`config.mk`:
```
export PLATFORM = ihp-sg13g2
export DESIGN_NAME = delay_stream_ctrl
export DESIGN_NICKNAME = d
export VERILOG_FILES = /design/src/rtl/delay_stream_ctrl_pkg.sv /design/src/rtl/delay_stream_ctrl_reg.sv /design/src/rtl/delay_stream_ctrl.sv
export SDC_FILE = /design/constraint.sdc
export NUM_CORES = 1
export LEC_CHECK = 0
export ABC_CLOCK_PERIOD_IN_PS = 2600
export BUFFER_PORTS_ARGS = -buffer_cell sg13g2_buf_4
export CELL_PAD_IN_SITES_DETAIL_PLACEMENT = 0
export CELL_PAD_IN_SITES_GLOBAL_PLACEMENT = 1
export CORE_MARGIN = 35
export CORE_UTILIZATION = 45
export CTS_CLUSTER_SIZE = 4
export DETAILED_ROUTE_END_ITERATION = 7
export PLACE_DENSITY = 0.89
export SLEW_MARGIN = 20
export SYNTH_ARGS = -nofsm -noshare
export SYNTH_HDL_FRONTEND = slang
export SYNTH_SLANG_ARGS = --single-unit
```
`constraint.sdc`:
```
create_clock -name clk -period 2.6 [get_ports clk]
set_input_delay 0.26 -clock clk [delete_from_list [all_inputs] [get_ports clk]]
set_output_delay 0.26 -clock clk [all_outputs]
set_load 0.01 [all_outputs]
```
`src/rtl/delay_stream_ctrl_pkg.sv`:
```
// Shared definitions for delay_stream_ctrl: FSM states, delay-line entry layout,
// stats counter width and the delay clamp helpers.
package delay_stream_ctrl_pkg;

  typedef enum logic [1:0] {
    IDLE   = 2'd0,
    STREAM = 2'd1,
    DRAIN  = 2'd2
  } state_t;

  // Line entry is {valid, last, data}; flag offsets are relative to the data width.
  localparam int unsigned ENTRY_LAST_OFS  = 0;
  localparam int unsigned ENTRY_VALID_OFS = 1;
  localparam int unsigned ENTRY_FLAG_W    = 2;

  localparam int unsigned STAT_W = 16;

  function automatic int unsigned clamp_delay(input logic [7:0] req, input int unsigned depth);
    if (req == '0) return 1;
    if (32'(req) > depth) return depth;
    return 32'(req);
  endfunction

  function automatic logic delay_out_of_range(input logic [7:0] req, input int unsigned depth);
    return (req == '0) || (32'(req) > depth);
  endfunction

endpackage

```
`src/rtl/delay_stream_ctrl_reg.sv`:
```
// delay_reg: DEPTH-entry shift line with a selectable read tap (in_pos = 1..DEPTH).
// Position 1 is the entry written on the most recent clock edge.
module delay_reg #(
  parameter int unsigned DEPTH = 4,
  parameter int unsigned WIDTH = 34,
  parameter int unsigned SEL_W = $clog2(DEPTH + 1)
) (
  input  logic             clk,
  input  logic             reset,
  input  logic [WIDTH-1:0] in_data,
  input  logic [SEL_W-1:0] in_pos,
  output logic [WIDTH-1:0] out_data
);

  logic [WIDTH-1:0] line [DEPTH];

  always_ff @(posedge clk or negedge reset) begin
    if (!reset) begin
      for (int unsigned i = 0; i < DEPTH; i++) line[i] <= '0;
    end else begin
      line[0] <= in_data;
      for (int unsigned i = 1; i < DEPTH; i++) line[i] <= line[i-1];
    end
  end

  always_comb begin
    out_data = '0;
    for (int unsigned i = 0; i < DEPTH; i++) begin
      if (in_pos == SEL_W'(i + 1)) out_data = line[i];
    end
  end

endmodule

```
`src/rtl/delay_stream_ctrl.sv`:
```
// delay_stream_ctrl: per-packet programmable delay of a valid/last stream.
// Optional stats outputs (pkt_count, clamp_count) enabled by DELAY_STREAM_STATS_EN.
module delay_stream_ctrl
  import delay_stream_ctrl_pkg::*;
#(
  parameter int unsigned DEPTH = 4,
  parameter int unsigned WIDTH = 32
) (
  input  logic              clk,
  input  logic              reset,
  input  logic [WIDTH-1:0]  s_data,
  input  logic              s_valid,
  input  logic              s_last,
  output logic              s_ready,
  input  logic [7:0]        delay_req,
  output logic [WIDTH-1:0]  m_data,
  output logic              m_valid,
  output logic              m_last,
  output logic              clamp_err
`ifdef DELAY_STREAM_STATS_EN
  ,
  output logic [STAT_W-1:0] pkt_count,
  output logic [STAT_W-1:0] clamp_count
`endif
);

  localparam int unsigned SEL_W     = $clog2(DEPTH + 1);
  localparam int unsigned ENTRY_W   = WIDTH + ENTRY_FLAG_W;
  localparam int unsigned LAST_BIT  = WIDTH + ENTRY_LAST_OFS;
  localparam int unsigned VALID_BIT = WIDTH + ENTRY_VALID_OFS;

  state_t             state;
  logic [SEL_W-1:0]   cur_delay;
  logic [SEL_W-1:0]   drain_cnt;
  logic [SEL_W-1:0]   req_clamped;
  logic [SEL_W-1:0]   tap_sel;
  logic               accept;
  logic [ENTRY_W-1:0] push_entry;
  logic [ENTRY_W-1:0] tap_entry;

  // Ready is gated by the reset pin so it is low during reset yet high in the
  // very first cycle after release, which a registered flag cannot provide.
  always_comb begin
    s_ready     = reset && (state != DRAIN);
    accept      = s_valid && s_ready;
    req_clamped = SEL_W'(clamp_delay(delay_req, DEPTH));
    tap_sel     = (state == IDLE) ? req_clamped : cur_delay;
  end

  always_comb begin
    push_entry             = '0;
    push_entry[WIDTH-1:0]  = s_data;
    push_entry[LAST_BIT]   = s_last;
    push_entry[VALID_BIT]  = accept;
  end

  delay_reg #(
    .DEPTH (DEPTH),
    .WIDTH (ENTRY_W),
    .SEL_W (SEL_W)
  ) u_line (
    .clk      (clk),
    .reset    (reset),
    .in_data  (push_entry),
    .in_pos   (tap_sel),
    .out_data (tap_entry)
  );

  always_comb begin
    m_data  = tap_entry[WIDTH-1:0];
    m_last  = tap_entry[LAST_BIT];
    m_valid = tap_entry[VALID_BIT];
  end

  always_ff @(posedge clk or negedge reset) begin
    if (!reset) begin
      state     <= IDLE;
      cur_delay <= SEL_W'(DEPTH);
      drain_cnt <= '0;
      clamp_err <= 1'b0;
    end else begin
      clamp_err <= 1'b0;
      case (state)
        IDLE: begin
          if (accept) begin
            cur_delay <= req_clamped;
            clamp_err <= delay_out_of_range(delay_req, DEPTH);
            drain_cnt <= '0;
            state     <= s_last ? DRAIN : STREAM;
          end
        end
        STREAM: begin
          if (accept && s_last) begin
            drain_cnt <= '0;
            state     <= DRAIN;
          end
        end
        DRAIN: begin
          // DEPTH bubble pushes flush every entry before the tap may move again.
          if (drain_cnt == SEL_W'(DEPTH - 1)) begin
            drain_cnt <= '0;
            state     <= IDLE;
          end else begin
            drain_cnt <= drain_cnt + 1'b1;
          end
        end
        default: state <= IDLE;
      endcase
    end
  end

`ifdef DELAY_STREAM_STATS_EN
  always_ff @(posedge clk or negedge reset) begin
    if (!reset) begin
      pkt_count   <= '0;
      clamp_count <= '0;
    end else begin
      if (m_valid && m_last && (pkt_count != '1)) pkt_count <= pkt_count + 1'b1;
      if (clamp_err && (clamp_count != '1)) clamp_count <= clamp_count + 1'b1;
    end
  end
`endif

endmodule

```
### Word level (Yosys, flattened, before mapping)

Index checks and enable logic that the tools add are counted.

* bits in registers: 145
* bits in latches: 0
* RAM bits: 0
* ROM bits: 0
* input port bits: 44
* output and inout bits: 36
* word-level logic and storage cells: 54
* memories kept: 0

* $add $sub $neg: 1
* $mul: 0
* div/mod/pow operators: 0
* order comparisons: 1
* equal/unequal tests: 11
* shifts and indexed selects: 0
* multiplexer cells: 23
* bitwise gates (word level): 0
* reduce and logical (&&, ||, !) cells: 10

Operators with widths (number)
* $mux 34: 4
* $mux 3: 7
* $eq 3x2->1 const B: 3
* $pmux 3 s3: 1
* $gt 8x3->1 const B: 1
* $logic_not 8->1: 1
* $mux 2: 4
* $ne 2x2->1 const B: 4
* $mux 1: 6
* $pmux 2 s3: 1
* $reduce_and 3->1: 2
* $add 3x1->3 const B: 1
* $eq 3x1->1 const B: 1
* $eq 3x3->1 const B: 1
* $logic_and 1x1->1: 3
* $reduce_bool 3->1: 1
* $eq 2x1->1 const B: 1
* $eq 2x2->1 const B: 1
* $logic_not 2->1: 1
* $reduce_and 2->1: 1
* $logic_or 1x1->1: 1

### Longest topological paths before layout

Gate-level depths: netlist of run 1.

* depth after elaboration: 11
* depth in mapped cells: 7
* gate-level depth less buffers: 5

### Cells and area by module

From an unflattened synthesis of run 1, not the netlist that was laid out.

* cells, all modules: 377
* area, all modules: 9795.4 µm²

Modules (own cells, without submodules)
* delay_reg: instances 1, cells each 318, area each 8882.8 µm², seq. area each 6662.5 µm²
* delay_stream_ctrl: instances 1, cells each 59, area each 912.6 µm², seq. area each 440.9 µm²

### Least setup slack after synthesis of run 1

Ideal clock, no wire load.

* path type: input -> output
* from: input port delay_req[7]
* to: output port m_data[14]
* arrival time: 1.184 ns
* data required time: 2.340 ns
* path slack: 1.156 ns
* stages: 6
* path buffers: 1
* path through: nor4_2 -> nand4_1 -> o21ai_1 -> buf_8 -> mux2_1 -> a21o_1

* word-level cells in the longest chain between the ends: 11
* elaborated cells between the ends (all ways): 18
* classes of those cells: 1 x order compare; 4 x eq/ne; 12 x mux; 1 x reduce/logical

RTL lines
* from (decl): line delay_stream_ctrl.sv:15 `input logic [7:0] delay_req,`
* $gt 8x3->1 / $logic_not 8->1 (equally long branches): line delay_stream_ctrl_pkg.sv:20, delay_stream_ctrl_pkg.sv:19
* $mux 1, on equally long branches: line delay_stream_ctrl_pkg.sv:20, delay_stream_ctrl_pkg.sv:19
* $mux 1 / $mux 3 (equally long branches): line delay_stream_ctrl_pkg.sv:20 `if (32'(req) > depth) return depth;`
* $mux 3: line delay_stream_ctrl_pkg.sv:21 `return 32'(req);`
* $mux 3 *: line delay_stream_ctrl_pkg.sv:20
* $mux 3 *: line delay_stream_ctrl.sv:47 `tap_sel = (state == IDLE) ? req_clamped : cur_delay;`
* $eq 3x1->1: line delay_stream_ctrl_reg.sv:29 `if (in_pos == SEL_W'(i + 1)) out_data = line[i];`
* $mux 34 (3 in a row): line delay_stream_ctrl_reg.sv:29
* $mux 34 *: line delay_stream_ctrl_reg.sv:29
* to (decl): line delay_stream_ctrl.sv:16 `output logic [WIDTH-1:0] m_data,`

Every way passes the cells marked *; elsewhere a longest branch is shown, timed or not. The select of a mux whose other input is x is not followed.

### Final worst setup path of run 1

* from: register state[1]
* to: output port m_data[4]

* word-level cells in the longest chain between the ends: 7
* elaborated cells between the ends (all ways): 10
* classes of those cells: 4 x eq/ne; 5 x mux; 1 x reduce/logical

RTL lines
* from (decl): line delay_stream_ctrl.sv:32 `state_t state;`
* from (signal assigned): line delay_stream_ctrl.sv:89 `state <= s_last ? DRAIN : STREAM;`
* $logic_not 2->1 *: line delay_stream_ctrl.sv:47
* $mux 3 *: line delay_stream_ctrl.sv:47
* $eq 3x1->1: line delay_stream_ctrl_reg.sv:29
* $mux 34 (3 in a row): line delay_stream_ctrl_reg.sv:29
* $mux 34 *: line delay_stream_ctrl_reg.sv:29

Every way passes the cells marked *; elsewhere a longest branch is shown, timed or not.

==> results of run 1 <==
[power by group through the flow]
stage | Combinational (mW) | Clock (mW) | Sequential, mW
after floorplan | 0.158 | 0 | 3.15
after global placement | 0.324 | 0 | 3.16
after detailed placement | 0.335 | 0 | 3.17
after CTS | 0.370 | 2.64 | 3.15
after global routing | 0.403 | 2.75 | 3.16
final | 0.366 | 2.63 | 3.15
[routing by layer]
layer   share of wire, %  vias up  GRT usage, %
Metal1                 -     1854             -
Metal5                 0        -             0
Metal4               1.1        0             0
Metal3                40       55          7.80
Metal2                59     1701          14.7
[flip-flops by register name, indices dropped and copies added, names as in the netlist]
name,count
drain_cnt,3
cur_delay,3
u_line.line,136
clamp_err,1
state,2
[synth_stat cells]
cell type | number | area [µm²]
sg13g2_o21ai_1 | 41 | 372
sg13g2_a22oi_1 | 3 | 32.5
sg13g2_a21oi_1 | 5 | 45.4
sg13g2_nor2b_1 | 3 | 27.2
sg13g2_nand2_1 | 8 | 58.1
sg13g2_buf_2 | 2 | 18.1
sg13g2_buf_8 | 3 | 70.8
sg13g2_nand2b_1 | 3 | 27.2
sg13g2_nor2_1 | 7 | 50.8
sg13g2_and3_1 | 1 | 12.7
sg13g2_and2_1 | 1 | 9.07
sg13g2_dlygate4sd1_1 | 1 | 14.5
sg13g2_a21o_1 | 35 | 445
sg13g2_nand3_1 | 39 | 354
sg13g2_nor2_2 | 1 | 10.9
sg13g2_nor4_2 | 1 | 21.8
sg13g2_mux2_2 | 2 | 39.9
sg13g2_inv_1 | 41 | 223
sg13g2_xnor2_1 | 1 | 14.5
sg13g2_dfrbpq_1 | 145 | 7100
sg13g2_nand4_1 | 2 | 21.8
sg13g2_mux2_1 | 33 | 599
sg13g2_nor3_1 | 2 | 18.1
sg13g2_buf_1 | 13 | 94.3
sg13g2_or2_1 | 3 | 27.2
[logic make-up after synthesis]
family / after synthesis
buf+inv: 60
simple gates: 71
compound gates: 84
mux: 35
xor+xnor: 1
flops: 145
[final timing paths]
path                                       startpoint                          to  slack (ns)  depth (start not counted)
hold reg to reg            u_line.line[124]$_DFF_PN0_   u_line.line[90]$_DFF_PN0_        0.19                          0
setup reg to reg                 state[1]$_DFFE_PN0P_    cur_delay[0]$_DFFE_PN0P_        1.69                          5
max in group asynchronous                       reset   u_line.line[22]$_DFF_PN0_        1.59                          5
setup / recovery                 state[1]$_DFFE_PN0P_                   m_data[4]        0.29                          7
hold / removal                                s_valid  u_line.line[135]$_DFF_PN0_        0.09                          3
min in group asynchronous                       reset   u_line.line[73]$_DFF_PN0_        0.12                          1
[tightest hold or removal path, cell delays in order]
cell and delay (ns):
sg13g2_buf_4 0.06, sg13g2_nand2_1 0.07, sg13g2_nor2_1 0.04
[through the flow]
stage	util (%)	instance area, µm²	setup WS, ns	std cells
after floorplan	-	9710	1.16	396
after global placement	52.2	11000	0.528	499
after detailed placement	52.2	11000	0.471	499
after CTS	62.3	13100	0.255	596
after global routing	62.3	13100	0.0802	596
final	62.3	13100	0.293	596
[cell type report]
class	count	area, µm²
flip-flops and latches	145	7100
clock inverters	15	81.6
repair buffers	155	2000
inverters	41	223
clock buffers	49	1500
multi-input cells	191	2190
fillers	954	7930
[timing repair]
item,4_1_cts,5_1_grt
endpoints found under the hold margin,33,0
hold buffers,33,0
endpoints found under the setup margin,0,0
==> flow_summary.ini, run 1 <==
[sta]
timing.fmax_mhz = 433
final.setup_skew_ns = 0.0148
final-setup-viol-count = 0
finalHoldViolations = 0
max_slew.worst_pin.slew_ns = 0.589
setup_repair_after_global_routing_missed_its_margin = false
relSlewSlack_pct = 76.5
report.final.slew_viol_count = 0
setup_tns_ns = 0
final_min_period_over_clock_period_pct = 88.7
fin_crit_ns = 2.31
fin_hold_ws_ns = 0.0949
drv_fanout = 1

[routing]
metal4_routed_length_um = 215
avgRoutedWirePerCell_um = 32.3
drtPass1Iterations = 4
drt_iter0_drc = 264
wl_metal3_um = 7620
postRouteWirelength_um = 19200
avgViaCountPerCell = 6.06
detailroute.via_count = 3610
antenna_violating_nets_post_route = 0
drcViolationCount = 0
routedLengthmetal2_um = 11400

[yosys]
synth-seq-area-share_pct = 73.2
synthesis.area_per_instance_um2 = 24.5
count_of_warnings_emitted_by_yosys = 1
ys_seq_elements = 145
yosys.cell_types.count = 25
synth_simple_gate_area_share_pct = 6.58
netlist_instances = 396
postSynthNetCount = 440
synth.mux.area_fraction_pct = 6.58
main_combinational_cell_family_by_area_after_synthesis = compound AO/OA/AOI/OAI gates
synth_area_um2 = 9710
synthesized_area_fraction_occupied_by_ao_oa_aoi_and_oai_cells_pct = 9.21
synthXorXnorAreaFrac_pct = 0.149

[final_layout]
mostFrequentLayoutCell = sg13g2_dfrbpq_1
layout-drive-gt1-share_pct = 22.7
layout.cells.most_common_list = 145 x sg13g2_dfrbpq_1, 79 x sg13g2_buf_4, 56 x sg13g2_inv_1, 41 x sg13g2_o21ai_1, 40 x sg13g2_buf_1
final_net_count = 627
antennaDiodeCount = 0
synthToLayoutAreaGrowth_pct = 34.9

[place]
finalWeightedCongestion = 0.510
detailedPlacementHpwl_um = 13600
buffers_added_on_ports = 79

[worst_setup_path]
cp_data_arrival_time_ns = 2.05
critPathCaptureType = output port
timing.critical_path.cells = nor2_2 -> nand4_1 -> o21ai_1 -> buf_1 -> mux2_1 -> a21o_1 -> buf_4
element_type_at_the_critical_path_start = flop
critical_path_required_ns = 2.34
critPathSlowestCell = sg13g2_buf_1
cp_num_buf_inv = 2
worstPathMaxFanout = 8
critical_path.top_delay_family = compound AO/OA/AOI/OAI gates
delay_contributed_by_the_slowest_stage_of_the_critical_path_ns = 0.32
timing_worst_setup_path_type = flop to output port

[pwr]
design_power_total_mw = 6.15
p_sw_share_pct = 16.6
seqPwrFrac_pct = 51.2
clock_power_share_pct = 42.8
power.ir.vdd_worst_uv = 8210
comb_power_share_pct = 6.0
power_switching_mw = 1.02
intPower_mw = 5.13
p_leak_nw = 625
cellPowerDensity_nw_per_um2 = 469

[floorplan]
die-area_um2 = 47000
tapCellCount = 0
floorplan.rows = 38
core_area_um2 = 21000
ios = 80
die_w_um = 217
dieHeight_um = 217
initial_core_util_pct = 46.2

[global_routing]
grt_pass1_wl_um = 29300
grt_max_degree = 17
antenna_found_initial = 0
via_count_of_the_first_global_routing_pass = 3911
globalRouteTotalUtil_pct = 5.45
globalRouteOverflowTotal = 0

[cts]
cts.repair.resized = 0
cts.htree.levels = 5
clock_tree.buffer_depth = 3
postCtsSetupRepairBufs = 0
insertion_delay_ns = 0.37
tritoncts = built
root_buffer_cell = sg13g2_buf_8
clkSlewWorstSetupHoldPaths_ns = 0.02
cts_sinks = 145
cts_made_buffers = 49

[job]
max_cap_violations = 0

[status]
failed_checks = fanout limit
outcome = finished, violations left

[min_path]
worstHoldPathType = input pin to flop
Note: power is estimated with default switching activity, not from simulation.
==> inputs of run 2 (changes only) <==
--- a/config.mk
+++ b/config.mk
@@ -13,8 +13,9 @@
 export CORE_UTILIZATION = 45
 export CTS_CLUSTER_SIZE = 4
 export DETAILED_ROUTE_END_ITERATION = 7
-export PLACE_DENSITY = 0.89
+export PLACE_DENSITY = 0.88
 export SLEW_MARGIN = 20
 export SYNTH_ARGS = -nofsm -noshare
 export SYNTH_HDL_FRONTEND = slang
+export SYNTH_HIERARCHICAL = 1
 export SYNTH_SLANG_ARGS = --single-unit
==> flow_summary.ini, run 2 <==
[status]
outcome = finished, violations left
failed_checks = fanout limit

[worst_setup_path]
timing.critical_path.cells = or2_1 -> nand2_1 -> o21ai_1 -> nor2_2 -> buf_1 -> buf_1 -> nand3_1 -> o21ai_1 -> buf_4
critical_path_required_ns = 2.34
critPathCaptureType = output port
cp_data_arrival_time_ns = 2.04
critical_path.top_delay_family = simple AND/OR/NAND/NOR gates
worstPathMaxFanout = 8
element_type_at_the_critical_path_start = flop
cp_num_buf_inv = 3
critPathSlowestCell = sg13g2_nor2_2
timing_worst_setup_path_type = flop to output port
delay_contributed_by_the_slowest_stage_of_the_critical_path_ns = 0.23

[routing]
postRouteWirelength_um = 18800
avgRoutedWirePerCell_um = 32.4
wl_metal3_um = 7750
drcViolationCount = 0
antenna_violating_nets_post_route = 0
routedLengthmetal2_um = 10700
drt_iter0_drc = 163
avgViaCountPerCell = 6.17
drtPass1Iterations = 4
detailroute.via_count = 3585
metal4_routed_length_um = 341

[sta]
report.final.slew_viol_count = 0
fin_hold_ws_ns = 0.0921
drv_fanout = 1
relSlewSlack_pct = 83.7
final_min_period_over_clock_period_pct = 88.6
finalHoldViolations = 0
timing.fmax_mhz = 434
fin_crit_ns = 2.30
setup_tns_ns = 0
max_slew.worst_pin.slew_ns = 0.409
final-setup-viol-count = 0
final.setup_skew_ns = 0.0165
setup_repair_after_global_routing_missed_its_margin = false

[yosys]
synth.cells.most_frequent = 145 x sg13g2_dfrbpq_1, 57 x sg13g2_nand3_1, 35 x sg13g2_mux2_1
yosys.cell_types.count = 28
netlist_instances = 377
postSynthNetCount = 421
count_of_warnings_emitted_by_yosys = 4
synth_top_cell_by_area = sg13g2_dfrbpq_1
synth-seq-area-share_pct = 72.5
most_frequently_used_cell_type_in_the_post_synthesis_netlist = sg13g2_dfrbpq_1
ys_seq_elements = 145
primary_ff_master_synth = sg13g2_dfrbpq_1
synthesis.area_per_instance_um2 = 26.0
synth_largest_type_area_fraction_pct = 72.5
synth_area_um2 = 9800
synth.area.top_cells = sg13g2_dfrbpq_1 73%, sg13g2_mux2_1 6.5%, sg13g2_nand3_1 5.3%, sg13g2_nand3b_1 2.9%, sg13g2_buf_8 2.4%

[final_layout]
mostFrequentLayoutCell = sg13g2_dfrbpq_1
layout.filler_cells = 970
layout.cells.most_common_list = 145 x sg13g2_dfrbpq_1, 79 x sg13g2_buf_4, 57 x sg13g2_nand3_1, 50 x sg13g2_buf_1, 35 x sg13g2_mux2_1
synthToLayoutAreaGrowth_pct = 33.1
largest_register = u_line/line
reg_top3 = u_line/line (136), cur_delay (3), drain_cnt (3)
largest_register_ff_count = 136
final_net_count = 612
antennaDiodeCount = 0
layout-drive-gt1-share_pct = 22.9

[cts]
cts.htree.levels = 5
cts_sinks = 145
tritoncts = built
cts.repair.resized = 0
insertion_delay_ns = 0.37
clkSlewWorstSetupHoldPaths_ns = 0.02
root_buffer_cell = sg13g2_buf_8
clock_tree.buffer_depth = 3
cts_made_buffers = 49

[place]
finalWeightedCongestion = 0.532
detailedPlacementHpwl_um = 13200
buffers_added_on_ports = 79

[floorplan]
die-area_um2 = 47300
die_w_um = 218
floorplan.rows = 38
dieHeight_um = 218
core_area_um2 = 21200
tapCellCount = 0
ios = 80
initial_core_util_pct = 46.3

[global_routing]
grt_max_degree = 17
grt_pass1_wl_um = 28700
globalRouteTotalUtil_pct = 5.35
antenna_found_initial = 0
via_count_of_the_first_global_routing_pass = 3897
globalRouteOverflowTotal = 0

[pwr]
cellPowerDensity_nw_per_um2 = 472
p_leak_nw = 636
design_power_total_mw = 6.16
power.ir.vdd_worst_uv = 6860

[job]
max_cap_violations = 0

[min_path]
worstHoldPathType = input pin to flop
## run 2: kinds of logic (layout without fill, tap and decap cells)
kind of cell | after synthesis | in the layout | share of synthesized area (%)
buffers and inverters | 26 | 230 | 4.26
and+or+nand+nor | 128 | 128 | 12.4
DFF | 145 | 145 | 72.5
xor gates and xnor gates | 2 | 2 | 0.296
muxes | 35 | 35 | 6.48
AOI/OAI and AO/OA | 41 | 41 | 4.05
## run 2: power breakdown
group	total, mW	internal (mW)	switching (mW)
combinational	0.378	0.196	0.181
sequential	3.15	3.10	0.0480
clock	2.63	1.84	0.790
total	6.16	5.14	1.02
## run 2: worst reg2reg max path: cells and delay by family (launching register included)
kind,cells,stage delay [ns]
AND/OR/NAND/NOR,2,0.39
multiplexers,1,0.14
flip-flops,1,0.21
## run 2: final timing paths
kind                                           startpoint                        end  slack, ns  cells after the start
worst min-delay path                         delay_req[4]        clamp_err$_DFF_PN0_       0.09                      3
worst max-delay path                 state[1]$_DFFE_PN0P_                 m_data[10]       0.30                      9
max in group asynchronous                           reset  u_line/line[69]$_DFF_PN0_       1.49                      5
worst min register to register  u_line/line[92]$_DFF_PN0_  u_line/line[58]$_DFF_PN0_       0.20                      0
worst max register to register       state[1]$_DFFE_PN0P_   cur_delay[2]$_DFFE_PN1P_       1.75                      3
min in group asynchronous                           reset  u_line/line[62]$_DFF_PN0_       0.25                      2
## run 2: layer usage
layer | track usage (%) | up-vias | share of wire, %
Metal2 | 13.9 | 1698 | 57
Metal4 | 0.144 | 0 | 1.8
Metal5 | 0 | - | 0
Metal1 | - | 1842 | -
Metal3 | 7.96 | 45 | 41
## run 2: timing repair
item                                    CTS  global route
endpoints found under the hold margin    33             0
endpoints found under the setup margin    0            14
hold buffers                             33             0
setup buffers                             0             1
## run 2: final cells by class
cell class | count | area (µm²) | share of cell area (%)
repair buffers | 162 | 2050 | 15.7
multi-input cells | 206 | 2280 | 17.5
inverters | 4 | 21.8 | 0.167
clock buffers | 49 | 1500 | 11.5
flip-flops and latches | 145 | 7100 | 54.5
clock inverters | 15 | 81.6 | 0.626
## run 2: stage by stage
step | utilization (%) | setup WS, ns | area, µm² | cells
after detailed placement | 51.5 | 0.379 | 10900 | 483
after global placement | 51.5 | 0.400 | 10900 | 483
after floorplan | - | 1.02 | 9800 | 377
after global routing | 61.6 | 0.0635 | 13000 | 581
after CTS | 61.5 | 0.162 | 13000 | 580
final | 61.6 | 0.297 | 13000 | 581
==> inputs of run 3 (changes only) <==
--- a/config.mk
+++ b/config.mk
@@ -10,10 +10,11 @@
 export CELL_PAD_IN_SITES_DETAIL_PLACEMENT = 0
 export CELL_PAD_IN_SITES_GLOBAL_PLACEMENT = 1
 export CORE_MARGIN = 35
-export CORE_UTILIZATION = 45
+export CORE_UTILIZATION = 51
 export CTS_CLUSTER_SIZE = 4
 export DETAILED_ROUTE_END_ITERATION = 7
-export PLACE_DENSITY = 0.88
+export MAX_ROUTING_LAYER = Metal4
+export PLACE_DENSITY = 0.95
 export SLEW_MARGIN = 20
 export SYNTH_ARGS = -nofsm -noshare
 export SYNTH_HDL_FRONTEND = slang
==> flow_summary.ini, run 3 (synthesis gave the netlist of run 2 again) <==
[status]
outcome = finished, violations left
failed_checks = fanout limit

[sta]
relSlewSlack_pct = 86.2
final-setup-viol-count = 0
timing.fmax_mhz = 421
fin_hold_ws_ns = 0.0474
setup_tns_ns = 0
post-route-worst-setup-slack_ns = 0.226
drv_fanout = 1
final_min_period_over_clock_period_pct = 91.3
setup_repair_after_global_routing_missed_its_margin = false
fin_crit_ns = 2.37
final.setup_skew_ns = 0.00699
report.final.slew_viol_count = 0
finalHoldViolations = 0
max_slew.worst_pin.slew_ns = 0.346

[final_layout]
final_net_count = 615
filler_free_cell_count_of_the_finished_design = 584
reg_top3 = u_line/line (136), cur_delay (3), drain_cnt (3)
layout.filler_cells = 746
synthToLayoutAreaGrowth_pct = 26.7
largest_register = u_line/line
layout-drive-gt1-share_pct = 23.1
layout.cells.most_common_list = 145 x sg13g2_dfrbpq_1, 112 x sg13g2_buf_4, 57 x sg13g2_nand3_1, 51 x sg13g2_buf_1, 35 x sg13g2_mux2_1
largest_register_ff_count = 136
mostFrequentLayoutCell = sg13g2_dfrbpq_1
antennaDiodeCount = 0

[cts]
insertion_delay_ns = 0.42
cts.htree.levels = 5
root_buffer_cell = sg13g2_buf_4
cts_sinks = 145
tritoncts = built
cts_made_buffers = 49
clkSlewWorstSetupHoldPaths_ns = 0.04
clock_tree.buffer_depth = 3

[worst_setup_path]
delay_contributed_by_the_slowest_stage_of_the_critical_path_ns = 0.22
critPathSlowestCell = sg13g2_dfrbpq_1
worst-r2r-cell-count = 3
timing_worst_setup_path_type = flop to output port
critical_path.top_delay_family = buffers and inverters
cp_num_buf_inv = 4
worstPathMaxFanout = 8
critPathCaptureType = output port
timing.rr.start = state[0]$_DFFE_PN0P_
ff2ff_setup_slack_ns = 1.74
element_type_at_the_critical_path_start = flop
critical_path_required_ns = 2.34
r2r-end = cur_delay[2]$_DFFE_PN1P_
cp_data_arrival_time_ns = 2.11
timing.critical_path.cells = or2_1 -> nand2_1 -> o21ai_1 -> buf_1 -> nor2_2 -> buf_1 -> buf_2 -> nand3_1 -> o21ai_1 -> buf_4

[pwr]
cellPowerDensity_nw_per_um2 = 406
p_leak_nw = 481
seqPwrFrac_pct = 62.3
p_sw_share_pct = 16.3
comb_power_share_pct = 7.4
intPower_mw = 4.22
clock_power_share_pct = 30.3
power_switching_mw = 0.822
power.ir.vdd_worst_uv = 5580

[routing]
detailroute.via_count = 3499
antenna_violating_nets_post_route = 0
postRouteWirelength_um = 17900
drtPass1Iterations = 4
drcViolationCount = 0
drt_iter0_drc = 186
avgRoutedWirePerCell_um = 30.6
avgViaCountPerCell = 5.99

[global_routing]
antenna_found_initial = 0
metal2_usage_pct = 14.5
global_route.usage.metal3_pct = 8.38
global_route_metal4_usage_pct = 0
grt_most_used_layer = Metal2
via_count_of_the_first_global_routing_pass = 3908
grt_max_degree = 17
grt_pass1_wl_um = 27300
globalRouteOverflowTotal = 0
globalRouteTotalUtil_pct = 7.68

[floorplan]
initial_core_util_pct = 53.6
ios = 80
core_area_um2 = 18300
die-area_um2 = 43500
tapCellCount = 0
floorplan.rows = 35
dieHeight_um = 209
die_w_um = 209

[job]
max_cap_violations = 0

[place]
numPlacedInstances = 487
buffers_added_on_ports = 79
detailedPlacementHpwl_um = 13200
dp_slack_ns = 0.414
finalWeightedCongestion = 0.639

[min_path]
worstHoldPathType = input pin to async pin
-- run 3: layout make-up --
class | instances | area, µm² | area share [%]
clock buffers | 49 | 856 | 6.90
inverters | 4 | 21.8 | 0.175
multi-input cells | 206 | 2280 | 18.3
clock inverters | 15 | 81.6 | 0.658
flip-flops and latches | 145 | 7100 | 57.2
repair buffers | 165 | 2070 | 16.7
-- run 3: worst max-delay path by stage --
stage	startpoint	endpoint	slack, ns	cells past startpoint
after global placement	delay_req[3]	m_data[21]	0.47	9
after global routing	state[0]$_DFFE_PN0P_	m_data[25]	0.03	10
after detailed placement	delay_req[3]	m_data[0]	0.41	10
after CTS	state[0]$_DFFE_PN0P_	m_data[25]	0.17	10
after floorplan	delay_req[3]	m_data[10]	1.02	8
final	state[0]$_DFFE_PN0P_	m_data[25]	0.23	10
-- run 3: what timing repair did --
item                                   4_1_cts  5_1_grt
setup endpoints to repair                    0        2
hold buffers                                33        0
endpoints found under the hold margin       33        0
resized for setup                            0        1
setup buffers                                0        0
-- run 3: per-stage QoR --
step | area (µm²) | power [mW] | utilization, %
CTS | 12400 | 5.07 | 67.9
detailed placement | 10900 | 3.52 | 59.8
global route | 12400 | 5.21 | 67.9
global placement | 10900 | 3.50 | 59.8
finish | 12400 | 5.05 | 67.9
floorplan | 9800 | 3.34 | -
-- run 3: metal layers --
layer | routed length (µm) | up-vias
Metal1 | - | 1846
Metal2 | 10300 | 1610
Metal3 | 7370 | 43
Metal4 | 229 | 0
Metal5 | 0 | -
-- run 3: power by group through the flow --
| stage | sequential (mW) | combinational [mW] | clock, mW |
|---|---|---|---|
| after floorplan | 3.16 | 0.185 | 0 |
| after global placement | 3.17 | 0.334 | 0 |
| after detailed placement | 3.17 | 0.344 | 0 |
| after CTS | 3.14 | 0.378 | 1.54 |
| after global routing | 3.15 | 0.407 | 1.65 |
| final | 3.14 | 0.373 | 1.53 |
